## src/rtl/spi_dac_defs.sv

```systemverilog
// Shared definitions for the multi-channel SPI DAC driver: FSM encoding,
// frame geometry derivations and a constant-evaluable clog2.
package spi_dac_defs;

    typedef enum logic [1:0] {
        ST_IDLE  = 2'd0,
        ST_SHIFT = 2'd1,
        ST_GAP   = 2'd2,
        ST_DONE  = 2'd3
    } state_t;

    function automatic int clog2(input int n);
        int r;
        r = 32'sd0;
        for (int i = 32'sd0; i < 32'sd31; i++) begin
            if ((32'sd1 << i) < n) begin
                r = i + 32'sd1;
            end
        end
        return r;
    endfunction

    // Counter width that never collapses to zero bits.
    function automatic int cnt_w(input int n);
        return (clog2(n) < 32'sd1) ? 32'sd1 : clog2(n);
    endfunction

    function automatic int frame_w(input int cmd_w, input int data_w);
        return cmd_w + data_w;
    endfunction

    function automatic int t_frame(input int clk_div, input int fw);
        return 32'sd2 * clk_div * fw;
    endfunction

endpackage

```

## src/rtl/spi_bit_timer.sv

```systemverilog
// SCK generator for one SPI frame: a half-period divider plus a bit counter.
// Strobes are phase decodes for the coming CLK edge; qualify them with o_busy.
module spi_bit_timer
    import spi_dac_defs::*;
#(
    parameter int CLK_DIV = 2,
    parameter int FRAME_W = 20
) (
    input  logic CLK,
    input  logic RST,
    input  logic i_start,
    output logic o_busy,
    output logic o_sck,
    output logic o_shift_strobe,
    output logic o_sample_strobe,
    output logic o_last_bit
);

    localparam int PH_W  = cnt_w(32'sd2 * CLK_DIV);
    localparam int BIT_W = cnt_w(FRAME_W);
    localparam logic [PH_W-1:0]  PH_RISE  = PH_W'(CLK_DIV - 32'sd1);
    localparam logic [PH_W-1:0]  PH_END   = PH_W'(32'sd2 * CLK_DIV - 32'sd1);
    localparam logic [BIT_W-1:0] BIT_LAST = BIT_W'(FRAME_W - 32'sd1);

    logic [PH_W-1:0]  r_phase;
    logic [BIT_W-1:0] r_bit;
    logic             r_busy;
    logic             r_sck;

    assign o_busy          = r_busy;
    assign o_sck           = r_sck;
    assign o_sample_strobe = (r_phase == PH_RISE);
    assign o_shift_strobe  = (r_phase == PH_END);
    assign o_last_bit      = (r_bit == BIT_LAST);

    // Phase/bit counters; r_sck is the level for the phase being entered.
    always_ff @(posedge CLK) begin
        if (RST) begin
            r_busy  <= 1'b0;
            r_phase <= '0;
            r_bit   <= '0;
            r_sck   <= 1'b0;
        end else if (i_start) begin
            r_busy  <= 1'b1;
            r_phase <= '0;
            r_bit   <= '0;
            r_sck   <= 1'b0;
        end else if (r_busy) begin
            if (r_phase == PH_END) begin
                r_phase <= '0;
                r_sck   <= 1'b0;
                if (r_bit == BIT_LAST) begin
                    r_busy <= 1'b0;
                    r_bit  <= '0;
                end else begin
                    r_bit <= r_bit + BIT_W'(1);
                end
            end else begin
                r_phase <= r_phase + PH_W'(1);
                r_sck   <= (r_phase >= PH_RISE);
            end
        end else begin
            r_phase <= '0;
            r_sck   <= 1'b0;
        end
    end

endmodule

```

## src/rtl/spi_dac_mc.sv

```systemverilog
// Multi-channel SPI DAC driver: latches a sample vector and sends one
// {channel, sample} frame per channel, capturing MISO into rdata per frame.
module spi_dac_mc
    import spi_dac_defs::*;
#(
    parameter int DATA_W  = 16,
    parameter int N_CH    = 2,
    parameter int CMD_W   = 4,
    parameter int CLK_DIV = 2,
    parameter int CS_GAP  = 2
) (
    input  logic                                  CLK,
    input  logic                                  RST,
    input  logic                                  valid,
    output logic                                  ready,
    input  logic [N_CH*DATA_W-1:0]                value,
    output logic                                  done,
    output logic [frame_w(CMD_W, DATA_W)-1:0]     rdata,
    output logic                                  rvalid,
    output logic                                  CS_n,
    output logic                                  SCK,
    output logic                                  MOSI,
    input  logic                                  MISO
);

    localparam int FRAME_W = frame_w(CMD_W, DATA_W);
    localparam int CH_W    = cnt_w(N_CH);
    localparam int GAP_W   = cnt_w(CS_GAP);
    localparam logic [CH_W-1:0]  CH_LAST  = CH_W'(N_CH - 32'sd1);
    localparam logic [GAP_W-1:0] GAP_LAST = GAP_W'(CS_GAP - 32'sd1);

    state_t              r_state;
    logic [DATA_W-1:0]   r_word [N_CH];
    logic [CH_W-1:0]     r_ch;
    logic [GAP_W-1:0]    r_gap;
    logic [FRAME_W-1:0]  r_tx;
    logic [FRAME_W-1:0]  r_rx;
    logic [FRAME_W-1:0]  r_rdata;
    logic                r_cs_n;
    logic                r_ready;
    logic                r_done;
    logic                r_rvalid;

    logic                w_busy;
    logic                w_sck;
    logic                w_shift;
    logic                w_sample;
    logic                w_last;
    logic                w_accept;
    logic                w_gap_end;
    logic                w_start;
    logic                w_frame_end;
    logic [CH_W-1:0]     w_ch_nxt;

    assign w_accept    = (r_state == ST_IDLE) && r_ready && valid;
    assign w_gap_end   = (r_state == ST_GAP) && (r_gap == GAP_LAST);
    assign w_start     = w_accept || w_gap_end;
    assign w_frame_end = (r_state == ST_SHIFT) && w_busy && w_shift && w_last;
    assign w_ch_nxt    = r_ch + CH_W'(1);

    spi_bit_timer #(
        .CLK_DIV (CLK_DIV),
        .FRAME_W (FRAME_W)
    ) u_timer (
        .CLK             (CLK),
        .RST             (RST),
        .i_start         (w_start),
        .o_busy          (w_busy),
        .o_sck           (w_sck),
        .o_shift_strobe  (w_shift),
        .o_sample_strobe (w_sample),
        .o_last_bit      (w_last)
    );

    // Transfer sequencer; the first gap cycle doubles as the end-of-frame cycle.
    always_ff @(posedge CLK) begin
        if (RST) begin
            r_state  <= ST_IDLE;
            for (int c = 0; c < N_CH; c++) begin
                r_word[c] <= '0;
            end
            r_ch     <= '0;
            r_gap    <= '0;
            r_tx     <= '0;
            r_rx     <= '0;
            r_rdata  <= '0;
            r_cs_n   <= 1'b1;
            r_ready  <= 1'b0;
            r_done   <= 1'b0;
            r_rvalid <= 1'b0;
        end else begin
            r_done   <= 1'b0;
            r_rvalid <= 1'b0;
            case (r_state)
                ST_IDLE: begin
                    if (w_accept) begin
                        for (int c = 0; c < N_CH; c++) begin
                            r_word[c] <= value[c*DATA_W +: DATA_W];
                        end
                        r_ch    <= '0;
                        r_tx    <= {CMD_W'(0), value[DATA_W-1:0]};
                        r_cs_n  <= 1'b0;
                        r_ready <= 1'b0;
                        r_state <= ST_SHIFT;
                    end else begin
                        r_ready <= 1'b1;
                    end
                end
                ST_SHIFT: begin
                    if (w_busy && w_sample) begin
                        r_rx <= {r_rx[FRAME_W-2:0], MISO};
                    end else begin
                        r_rx <= r_rx;
                    end
                    if (w_frame_end) begin
                        r_cs_n   <= 1'b1;
                        r_tx     <= '0;
                        r_rdata  <= r_rx;
                        r_rvalid <= 1'b1;
                        if (r_ch == CH_LAST) begin
                            r_done  <= 1'b1;
                            r_state <= ST_DONE;
                        end else begin
                            r_gap   <= '0;
                            r_state <= ST_GAP;
                        end
                    end else if (w_busy && w_shift) begin
                        r_tx <= {r_tx[FRAME_W-2:0], 1'b0};
                    end else begin
                        r_tx <= r_tx;
                    end
                end
                ST_GAP: begin
                    if (w_gap_end) begin
                        r_ch    <= w_ch_nxt;
                        r_tx    <= {CMD_W'(w_ch_nxt), r_word[w_ch_nxt]};
                        r_cs_n  <= 1'b0;
                        r_state <= ST_SHIFT;
                    end else begin
                        r_gap <= r_gap + GAP_W'(1);
                    end
                end
                ST_DONE: begin
                    r_ready <= 1'b1;
                    r_state <= ST_IDLE;
                end
                default: begin
                    r_cs_n  <= 1'b1;
                    r_tx    <= '0;
                    r_state <= ST_IDLE;
                end
            endcase
        end
    end

    assign ready  = r_ready;
    assign done   = r_done;
    assign rdata  = r_rdata;
    assign rvalid = r_rvalid;
    assign CS_n   = r_cs_n;
    assign SCK    = w_sck;
    assign MOSI   = r_tx[FRAME_W-1];

endmodule

```

## config.mk

```make
export PLATFORM = asap7
export DESIGN_NAME = spi_dac_mc
export DESIGN_NICKNAME = d
export VERILOG_FILES = /design/src/rtl/spi_dac_defs.sv /design/src/rtl/spi_bit_timer.sv /design/src/rtl/spi_dac_mc.sv
export SDC_FILE = /design/constraint.sdc
export NUM_CORES = 1
export LEC_CHECK = 0
export BUFFER_PORTS_ARGS = -buffer_cell BUFx2_ASAP7_75t_R
export CELL_PAD_IN_SITES_DETAIL_PLACEMENT = 1
export CELL_PAD_IN_SITES_GLOBAL_PLACEMENT = 2
export CORE_MARGIN = 1.2
export CORE_UTILIZATION = 30
export CORNER = TC
export DETAILED_ROUTE_END_ITERATION = 10
export PLACE_DENSITY_LB_ADDON = 0.1
export SLEW_MARGIN = 15
export SYNTH_ARGS = -nofsm -noshare
export SYNTH_HDL_FRONTEND = slang
export SYNTH_SLANG_ARGS = --single-unit
```

## constraint.sdc

```tcl
# times in ps, capacitances in fF
create_clock -name CLK -period 276 [get_ports CLK]
set_input_delay 13.8 -clock CLK [delete_from_list [all_inputs] [get_ports CLK]]
set_output_delay 13.8 -clock CLK [all_outputs]
set_load 2 [all_outputs]
```

==> results of run 1 <==
==> worst paths after layout <==
check	end	slack, ps	depth (start not counted)	startpoint
min	r_tx[6]$_SDFFE_PP0P_	1	4	RST
max reg2reg	r_tx[9]$_SDFFE_PP0P_	11	6	r_state[1]$_SDFFE_PP0P_
max	r_tx[9]$_SDFFE_PP0P_	11	6	r_state[1]$_SDFFE_PP0P_
min reg2reg	rdata[6]$_SDFFE_PP0P_	49	1	r_rx[6]$_SDFFE_PP0P_
==> report_power, final <==
part	internal [mW]	switching, mW
combinational	0.0719	0.0605
sequential	0.493	0.0138
clock	0.0781	0.180
total	0.643	0.255
==> through the flow <==
step	power, mW	setup slack [ps]	instances
2_1_floorplan	0.6195	13.27	484
3_3_place_gp	0.6420	15.12	643
3_5_place_dp	0.6423	9.800	643
4_1_cts	0.9034	4.389	726
5_1_grt	0.9255	0.8694	731
6_report	0.8977	11.22	731
==> cells by family after synthesis <==
| kind of cell | Yosys count | synth area share |
|---|---|---|
| xor gates and xnor gates | 3 | 0.006989 |
| and+or+nand+nor | 118 | 0.1546 |
| AOI/OAI and AO/OA | 166 | 0.2948 |
| buffers and inverters | 88 | 0.08196 |
| DFF | 109 | 0.4617 |
==> layout make-up <==
| type | count | area [sq um] | area share |
|---|---|---|---|
| flip-flops and latches | 109 | 31.80 | 0.3819 |
| clock buffers | 9 | 0.9185 | 0.01103 |
| repair buffers | 159 | 12.70 | 0.1525 |
| well taps | 110 | 3.208 | 0.03852 |
| clock inverters | 7 | 1.006 | 0.01208 |
| multi-input cells | 287 | 31.42 | 0.3773 |
| inverters | 50 | 2.216 | 0.02662 |
==> tightest hold or removal path, cell delays in order <==
cell and delay, ps:
BUFx2 13, BUFx2 18, BUFx6f 26, AOI211x1 14
==> registers in the layout, summed over array words and instances (netlist names), 2 cells and up <==
register	count
r_tx	20
r_word	32
rdata	20
u_timer.r_bit	5
r_rx	20
r_state	2
u_timer.r_phase	2
==> what timing repair did <==
| action | 4_1_cts | 5_1_grt |
|---|---|---|
| endpoints found under the hold margin | 53 | 3 |
| setup endpoints to repair | 0 | 25 |
| setup buffers | 0 | 2 |
| hold buffers | 67 | 3 |
| gates resized for setup | 0 | 1 |
==> cell usage after synthesis (7+ instances only) <==
library cell | number | area (sq um)
OR2x2 | 7 | 0.6124
BUFx3 | 7 | 0.6124
OAI22x1 | 19 | 2.770
AO21x1 | 18 | 1.575
BUFx2 | 23 | 1.677
OAI21x1 | 17 | 1.983
NAND2x1 | 62 | 5.424
AOI211x1 | 15 | 2.624
INVx1 | 48 | 2.100
DFFHQNx1 | 109 | 31.78
AND3x1 | 9 | 0.7873
OR4x1 | 8 | 0.8165
OA211x2 | 73 | 8.515
AND2x2 | 15 | 1.312
BUFx6f | 7 | 1.021
OA21x2 | 16 | 1.633
==> layer usage <==
metal	vias up	track usage	wire (microns)	part of all wire
M1	1953	-	-	-
M2	2673	0.1531	712	0.48
M3	161	0.1071	664	0.44
M4	46	0.01394	66	0.044
M5	2	0.02201	52	0.035
M6	0	0	0	0
M7	-	0	0	0
==> reports/qor.txt, run 1 <==
Data arrival, critical path = 318 ps
Nets = 652
Setup_tns = 0 ps
Fin crit period = 264.8 ps
Final hold slack = 1.060 ps
Drt pass-1 iters = 4
Crit path largest cell delay = 78 ps
Worst path top cell family by delay = compound AO/OA/AOI/OAI gates
Critical-path cell list = INVx2 -> AND2x4 -> AO221x1 -> BUFx6f -> OA211x2 -> AOI211x1
Die Area = 307.9 sq um
VDD IR max = 2.597 mV
Final-report hold violation count = 0
GRT overflow = 0
Final Cell Area = 83.27 sq um
Syn nets = 520
Worst Path Required = 329 ps
Drt initial violations = 132
Main flop type after synthesis = DFFHQNx1
TritonCTS Buffers = 9
Async set-or-reset flop fraction in the synthesized netlist = 0
Sequential fraction of the synthesis area = 0.4617
Via-to-Cell Ratio = 6.614
Die height = 17.55 microns
CTS tree = built
Relative slew slack = 0.6709
DRC Markers = 0
Synth warn = 1
Power density over the cells = 10780 nW/um^2
GRT Util Overall = 0.06024
Synth Cell Area = 68.85 sq um
Skew-Pair Late Insertion Delay = 71 ps
Final ANT Viol Nets = 0
Commonest non-fill, non-tap cell in the layout = BUFx2
Final wirelength = 1.496 mm
Post-synthesis cell count = 484
Via count = 4835
Max cap viols = 0
Clock-pin slew on the worst setup and hold paths = 35 ps
IO Pins = 62
Fin crit share = 0.9593
Most frequent cells in the layout = 131 x BUFx2, 108 x DFFHQNx1, 73 x OA211x2, 62 x NAND2x1, 48 x INVx1
Final setup violation count = 0
Fraction of layout cells with a size suffix above 1 = 0.4750
Worst-margin pin slew = 105.3 ps
Filler instances = 1327
CTS Buffer Depth = 2
DR WL/cell = 2.047 microns
Fmax = 3777 MHz
Cell at the slowest stage of the critical path = DFFHQNx2
Hold Path Class = in2reg
Yosys reg bits = 109
GP Congestion = 0.5257
CTS HTree Levels = 3
Sink Count = 109
PortBufs = 61
First-pass GRT wire length = 2.382 mm
Vias in the first global route = 4727
Crit path kind = reg2reg
Crit path buf inv count = 2
Status = complete, no violations
DPL Wire Length = 1.001 mm
Die width = 17.55 microns
Post-synthesis cell type count = 32
Number of inserted diodes = 0
Worst setup SP type = register
Initial Utilization = 0.3077
Area of the core = 223.7 sq um
FP Rows = 55
Area Overhead vs Synth = 20.94%
Leakage = 75.37 nW
Critical Path End Type = register
Utilization after layout = 0.3722
Worst-path fanout max = 20
RSZ-0062 raised after global routing = false
Largest net degree at the start of global routing = 66
Syn avg cell area = 0.1422 sq um
Root Driver = BUFx4
Pins Over Slew Limit = 0
Post-DP Area = 75.99 sq um
Clock Skew = 6.643 ps
(Power assumes the default switching activity.)
==> run 2, diff against run 1 <==
Settings changed: SYNTH_HIERARCHICAL set to 1, SYNTH_MINIMUM_KEEP_SIZE set to 0.
==> run 2 against run 1 <==
Against the previous run:
- critical path depth up 2
- first-iteration DRC count down 21%
- critical endpoint is now done$_SDFF_PP0_
- largest power group unchanged
- utilization up 0.17 points
- sequential power up 5.9%
- worst hold slack better by 2.9 ps
==> reports/qor.txt, run 2 <==
Filler instances = 1373
IO Pins = 62
Total power = 1.029 mW
Via count = 5001
R2r setup slk = 10 ps
DR WL/cell = 2.050 microns
Largest net degree at the start of global routing = 36
Max cap viols = 0
Top-count cell post-synth = DFFHQNx1
Clock-pin slew on the worst setup and hold paths = 35 ps
Number of flip-flops in the largest register = 32
Nets = 683
Yosys top cell area share = 0.4483
Switch share = 0.2899
DPL Wire Length = 1.066 mm
Worst Path Required = 334 ps
Initial Utilization = 0.3069
Power density over the cells = 11910 nW/um^2
Clock power frac = 0.284
Leakage = 80.45 nW
VDD IR max = 4.124 mV
Post-synthesis cell type count = 30
Synth warn = 33
Yosys reg bits = 109
Die width = 17.77 microns
Worst-margin pin slew = 120.4 ps
Critical-path cell list = INVx1 -> AND5x1 -> AND3x1 -> AND3x4 -> BUFx12f -> AND2x2 -> NAND2x1 -> INVx1
Comb pwr share = 0.195
RR Endpoint = done$_SDFF_PP0_
Reg2reg path depth = 8
Die Area = 315.9 sq um
Total stage count of the critical path = 8
Hold Path Class = in2reg
Cell taking the most area after synthesis = DFFHQNx1
DRC Markers = 0
TritonCTS Buffers = 9
RSZ-0062 raised after global routing = false
Synth Cell Area = 70.90 sq um
Root Driver = BUFx4
Worst setup margin = 9.677 ps
Worst-path fanout max = 21
Relative slew slack = 0.6237
Flop pwr share = 0.522
CTS Buffer Depth = 2
GRT overflow = 0
WHS Path Cells = 4
Status = complete, no violations
Main flop type after synthesis = DFFHQNx1
Area occupied by multi-input gates = 33.20 sq um
GRT Util Overall = 0.06111
CTS HTree Levels = 3
Cell internal pwr = 0.7305 mW
Area Overhead vs Synth = 21.84%
PortBufs = 61
Skew-Pair Late Insertion Delay = 70 ps
Worst path top cell family by delay = simple AND/OR/NAND/NOR gates
Final hold slack = 3.972 ps
Drt pass-1 iters = 3
RR Startpoint = u_timer/r_bit[0]$_SDFFE_PP0P_
Crit path largest cell delay = 59 ps
Worst setup SP type = register
Final ANT Viol Nets = 0
First-pass GRT wire length = 2.538 mm
Syn nets = 555
Reg with most FFs = r_word
Commonest non-fill, non-tap cell in the layout = BUFx2
Crit path buf inv count = 3
Final setup violation count = 0
Synth area leaders = DFFHQNx1 45%, OA211x2 14%, NAND2x1 9.5%
Most frequent cells in the layout = 129 x BUFx2, 109 x DFFHQNx1, 88 x OA211x2, 77 x NAND2x1, 52 x INVx1
Post-synthesis cell count = 519
Via-to-Cell Ratio = 6.546
Final wirelength = 1.566 mm
Sequential fraction of the synthesis area = 0.4483
Vias in the first global route = 5127
Fin crit period = 266.3 ps
Crit path from = u_timer/r_bit[0]$_SDFFE_PP0P_
Hold wc startpoint = value[19]
Pins Over Slew Limit = 0
Async set-or-reset flop fraction in the synthesized netlist = 0
Die height = 17.77 microns
Sink Count = 109
Clock Skew = 5.268 ps
GP Congestion = 0.5131
Fin crit share = 0.9649
Syn avg cell area = 0.1366 sq um
Worst slack, placed = 1.667 ps
Fraction of layout cells with a size suffix above 1 = 0.4862
Number of inserted diodes = 0
Hold Crit Endpoint = r_word[1][3]$_SDFFCE_PN0P_
Fmax = 3755 MHz
Cell at the slowest stage of the critical path = DFFHQNx1
CTS tree = built
Drt initial violations = 104
Area of the core = 231.1 sq um
Data arrival, critical path = 325 ps
Final-report hold violation count = 0
Most used cell, CP = INVx1
Crit path kind = reg2reg
FP Rows = 56
Top post-synthesis cells by count = 109 x DFFHQNx1, 88 x OA211x2, 77 x NAND2x1
P_sw = 0.2983 mW
Critical Path End Type = register
Register area = 31.78 sq um
-- run 2: cell count changes after synthesis, sizes merged, moves of 5 or more --
cell | before | now
OAI22 | 19 | 0
AND3 | 9 | 14
OA211 | 73 | 88
OR4 | 8 | 3
AOI21 | 1 | 7
NAND2 | 62 | 77
AND2 | 16 | 22
OA21 | 16 | 22
-- run 2: how the worst max path moves through the flow --
stage | endpoint | slack (ps)
final | done$_SDFF_PP0_ | 10
after floorplan | rdata[11]$_SDFFE_PP0P_ | -0.3
after detailed placement | done$_SDFF_PP0_ | 2
after global placement | done$_SDFF_PP0_ | 4
after global routing | done$_SDFF_PP0_ | 2
after CTS | done$_SDFF_PP0_ | 2
-- run 2: worst register-to-register path, delay by kind of cell (launching register included) --
family                 cells  stage delay [ps]
and+or+nand+nor            5              152
DFF                        1               59
buffers and inverters      3               46
-- run 2: timing repair --
item,CTS,global route
setup buffers,0,2
hold buffers,67,1
hold endpoints to repair,49,1
resized for setup,1,2
setup endpoints to repair,1,4
-- run 2: area by class of cell --
class / count / share of cell area
Clock buffer: 10 / 0.01570
Multi-Input combinational cell: 315 / 0.3843
Tap cell: 112 / 0.03781
Timing Repair Buffer: 158 / 0.1463
Inverter: 54 / 0.02785
Sequential cell: 109 / 0.3679
Clock inverter: 6 / 0.02008
-- run 2: layer usage --
metal	track usage	vias up	wire (microns)
M1	-	2042	-
M2	0.1290	2752	634
M3	0.1324	163	815
M4	0.01650	44	72
M5	0.01746	0	44
M6	0	0	0
M7	0	-	0
-- run 2: stage by stage --
| step | instance area, sq um | std cells | setup TNS (ps) | utilization |
|---|---|---|---|---|
| 2_1_floorplan | 70.96 | 519 | -4.100 | - |
| 3_3_place_gp | 77.93 | 678 | 0 | 0.3373 |
| 3_5_place_dp | 77.93 | 678 | 0 | 0.3373 |
| 4_1_cts | 85.92 | 761 | 0 | 0.3718 |
| 5_1_grt | 86.39 | 764 | 0 | 0.3739 |
| 6_report | 86.39 | 764 | 0 | 0.3739 |
-- run 2: kinds of logic after synthesis --
| kind of cell | after synthesis | share of synthesized area |
|---|---|---|
| compound gates | 176 | 0.2899 |
| xor+xnor | 1 | 0.002262 |
| buf+inv | 95 | 0.08513 |
| flops | 109 | 0.4483 |
| simple gates | 138 | 0.1744 |
-- run 2: power by group through the flow --
stage | Combinational, mW | Sequential, mW | Clock (mW)
global route | 0.213 | 0.539 | 0.312
CTS | 0.202 | 0.537 | 0.299
detailed placement | 0.185 | 0.558 | 0
global placement | 0.185 | 0.558 | 0
finish | 0.200 | 0.537 | 0.292
floorplan | 0.154 | 0.556 | 0
==> run 3, diff against run 2 <==
Settings changed: GPL_TIMING_DRIVEN set to 0.
==> run 3 against run 2 <==
Against the previous run:
- sequential power barely moved
- routed wire length rose by 11%
- count of clock-buffer cells in the layout fell by 1
- critical path type unchanged
- first-iteration DRC count fell by 11%
- critical endpoint is now rdata[12]$_SDFFE_PP0P_
- clock power fell by 4%
- sequential share of layout area fell by 1.3 points
- global-route usage rose by 0.57 points
- die area did not move
- final cell count rose by 5.6%
- highest routed layer unchanged
- design area rose by 3.7%
- total power barely moved
==> reports/qor.txt, run 3 (same netlist as run 2, synthesis figures left out) <==
RSZ-0062 raised after global routing = true
Status = complete, no violations
IO Pins = 62
Final setup violation count = 0
Power density over the cells = 11480 nW/um^2
Final hold slack = 3.496 ps
Reg2reg path depth = 8
GRT Util Overall = 0.06683
Worst setup margin = 5.394 ps
DR WL/cell = 2.145 microns
Nets = 726
DPL Wire Length = 1.217 mm
VDD IR max = 3.850 mV
Final wirelength = 1.731 mm
Max cap viols = 0
RR Endpoint = rdata[12]$_SDFFE_PP0P_
Area Overhead vs Synth = 26.30%
Die height = 17.77 microns
Leakage = 85.65 nW
P_sw = 0.3186 mW
GRT overflow = 0
Switch share = 0.3098
Via-to-Cell Ratio = 6.586
Fin crit share = 0.9805
Worst setup SP type = register
Clock Skew = 5.730 ps
Final ANT Viol Nets = 0
Pins Over Slew Limit = 0
Crit path from = u_timer/r_bit[1]$_SDFFE_PP0P_
Fmax = 3695 MHz
Root Driver = BUFx4
Final non-filler cell total = 807
Via count = 5315
Worst slack, placed = -28.79 ps
Comb pwr share = 0.206
CTS tree = built
Worst-margin pin slew = 77.78 ps
FP Rows = 56
Initial Utilization = 0.3069
GP Congestion = 0.5167
Cell internal pwr = 0.7097 mW
First-pass GRT wire length = 2.716 mm
Largest net degree at the start of global routing = 23
Area of the core = 231.1 sq um
R2r setup slk = 5 ps
Drt pass-1 iters = 4
Post-DP Area = 78.67 sq um
Final Cell Area = 89.55 sq um
Vias in the first global route = 5281
Commonest non-fill, non-tap cell in the layout = BUFx2
Relative slew slack = 0.7569
Reg with most FFs = r_word
CTS Buffer Depth = 2
Fraction of layout cells with a size suffix above 1 = 0.5209
Flop pwr share = 0.522
RR Startpoint = u_timer/r_bit[1]$_SDFFE_PP0P_
Worst-path fanout max = 10
CP Capture Point = rdata[12]$_SDFFE_PP0P_
Crit path kind = reg2reg
Skew-Pair Late Insertion Delay = 71 ps
TritonCTS Buffers = 9
Clock power frac = 0.272
Wire length on M2 = 729 microns
Fin crit period = 270.6 ps
Final-report hold violation count = 0
Worst Path Required = 349 ps
Die Area = 315.9 sq um
Placed cells = 692
Critical Path End Type = register
DRC Markers = 0
Number of flip-flops in the largest register = 32
M4 wire len = 71 microns
Setup_tns = 0 ps
Die width = 17.77 microns
Most frequent cells in the layout = 166 x BUFx2, 109 x DFFHQNx1, 88 x OA211x2, 77 x NAND2x1, 51 x INVx1
Number of inserted diodes = 0
CTS HTree Levels = 3
Sink Count = 109
PortBufs = 61
Drt initial violations = 93
Clock-pin slew on the worst setup and hold paths = 38 ps
M3 WL = 888 microns
Hold Path Class = in2reg
Data arrival, critical path = 343 ps
==> run 3: cell types whose count changed in the layout (fill, tap and decap cells not counted), sizes merged <==
cell / before / now
BUF: 168 / 210
CKINVDC: 5 / 4
INV: 55 / 57
==> run 3: critical path, cell delays in order, from the launching register on <==
cell      delay (ps)
DFFHQNx1          60
INVx1             14
AND5x2            42
AND3x1            29
AND3x2            34
BUFx6f            24
BUFx12f           22
NAND2x1            9
OA211x2           35
==> run 3: metrics by stage <==
step / utilization / total power [mW]
3_3_place_gp: 0.3405 / 0.7470
3_5_place_dp: 0.3405 / 0.7483
4_1_cts: 0.3806 / 1.033
5_1_grt: 0.3876 / 1.063
6_report: 0.3876 / 1.028
2_1_floorplan: - / 0.7103
==> run 3: cell type report <==
cell class | instances | area [sq um]
clock inverter | 7 | 1.764
fill | 1448 | 141.5
multi-input combinational | 315 | 33.27
clock buffer | 9 | 0.9185
tap | 112 | 3.266
inverter | 54 | 2.420
buffer | 39 | 4.053
timing repair buffer | 162 | 12.07
sequential | 109 | 31.78
==> run 3: metal layers <==
metal / track usage / share of wire
M4: 0.01992 / 0.041
M5: 0.01645 / 0.024
M7: 0 / 0
M3: 0.1439 / 0.51
M2: 0.1427 / 0.42
M6: 0 / 0
==> run 3: power groups by stage <==
stage | sequential (mW) | clock, mW | combinational (mW)
CTS | 0.537 | 0.287 | 0.209
global route | 0.539 | 0.299 | 0.225
finish | 0.537 | 0.279 | 0.212
floorplan | 0.556 | 0 | 0.154
detailed placement | 0.559 | 0 | 0.189
global placement | 0.559 | 0 | 0.188
==> run 3: worst min path at each step <==
stage / start / end / slack (ps) / depth (start not counted)
finish: RST / u_timer/r_bit[1]$_SDFFE_PP0P_ / 3 / 4
detailed placement: RST / u_timer/o_busy$_SDFF_PP0_ / 37 / 2
CTS: value[24] / r_word[1][8]$_SDFFCE_PN0P_ / 0.01 / 4
global route: value[10] / r_word[0][10]$_SDFFCE_PN0P_ / 0.04 / 4
floorplan: RST / u_timer/o_busy$_SDFF_PP0_ / 9 / 1
global placement: RST / u_timer/o_busy$_SDFF_PP0_ / 36 / 2
==> run 3: repair_timing <==
action	4_1_cts	5_1_grt
resized for setup	18	4
pin swaps	1	1
endpoints found under the hold margin	63	14
hold buffers	73	14
endpoints found under the setup margin	27	58
setup buffers	7	5
gates cloned	2	0
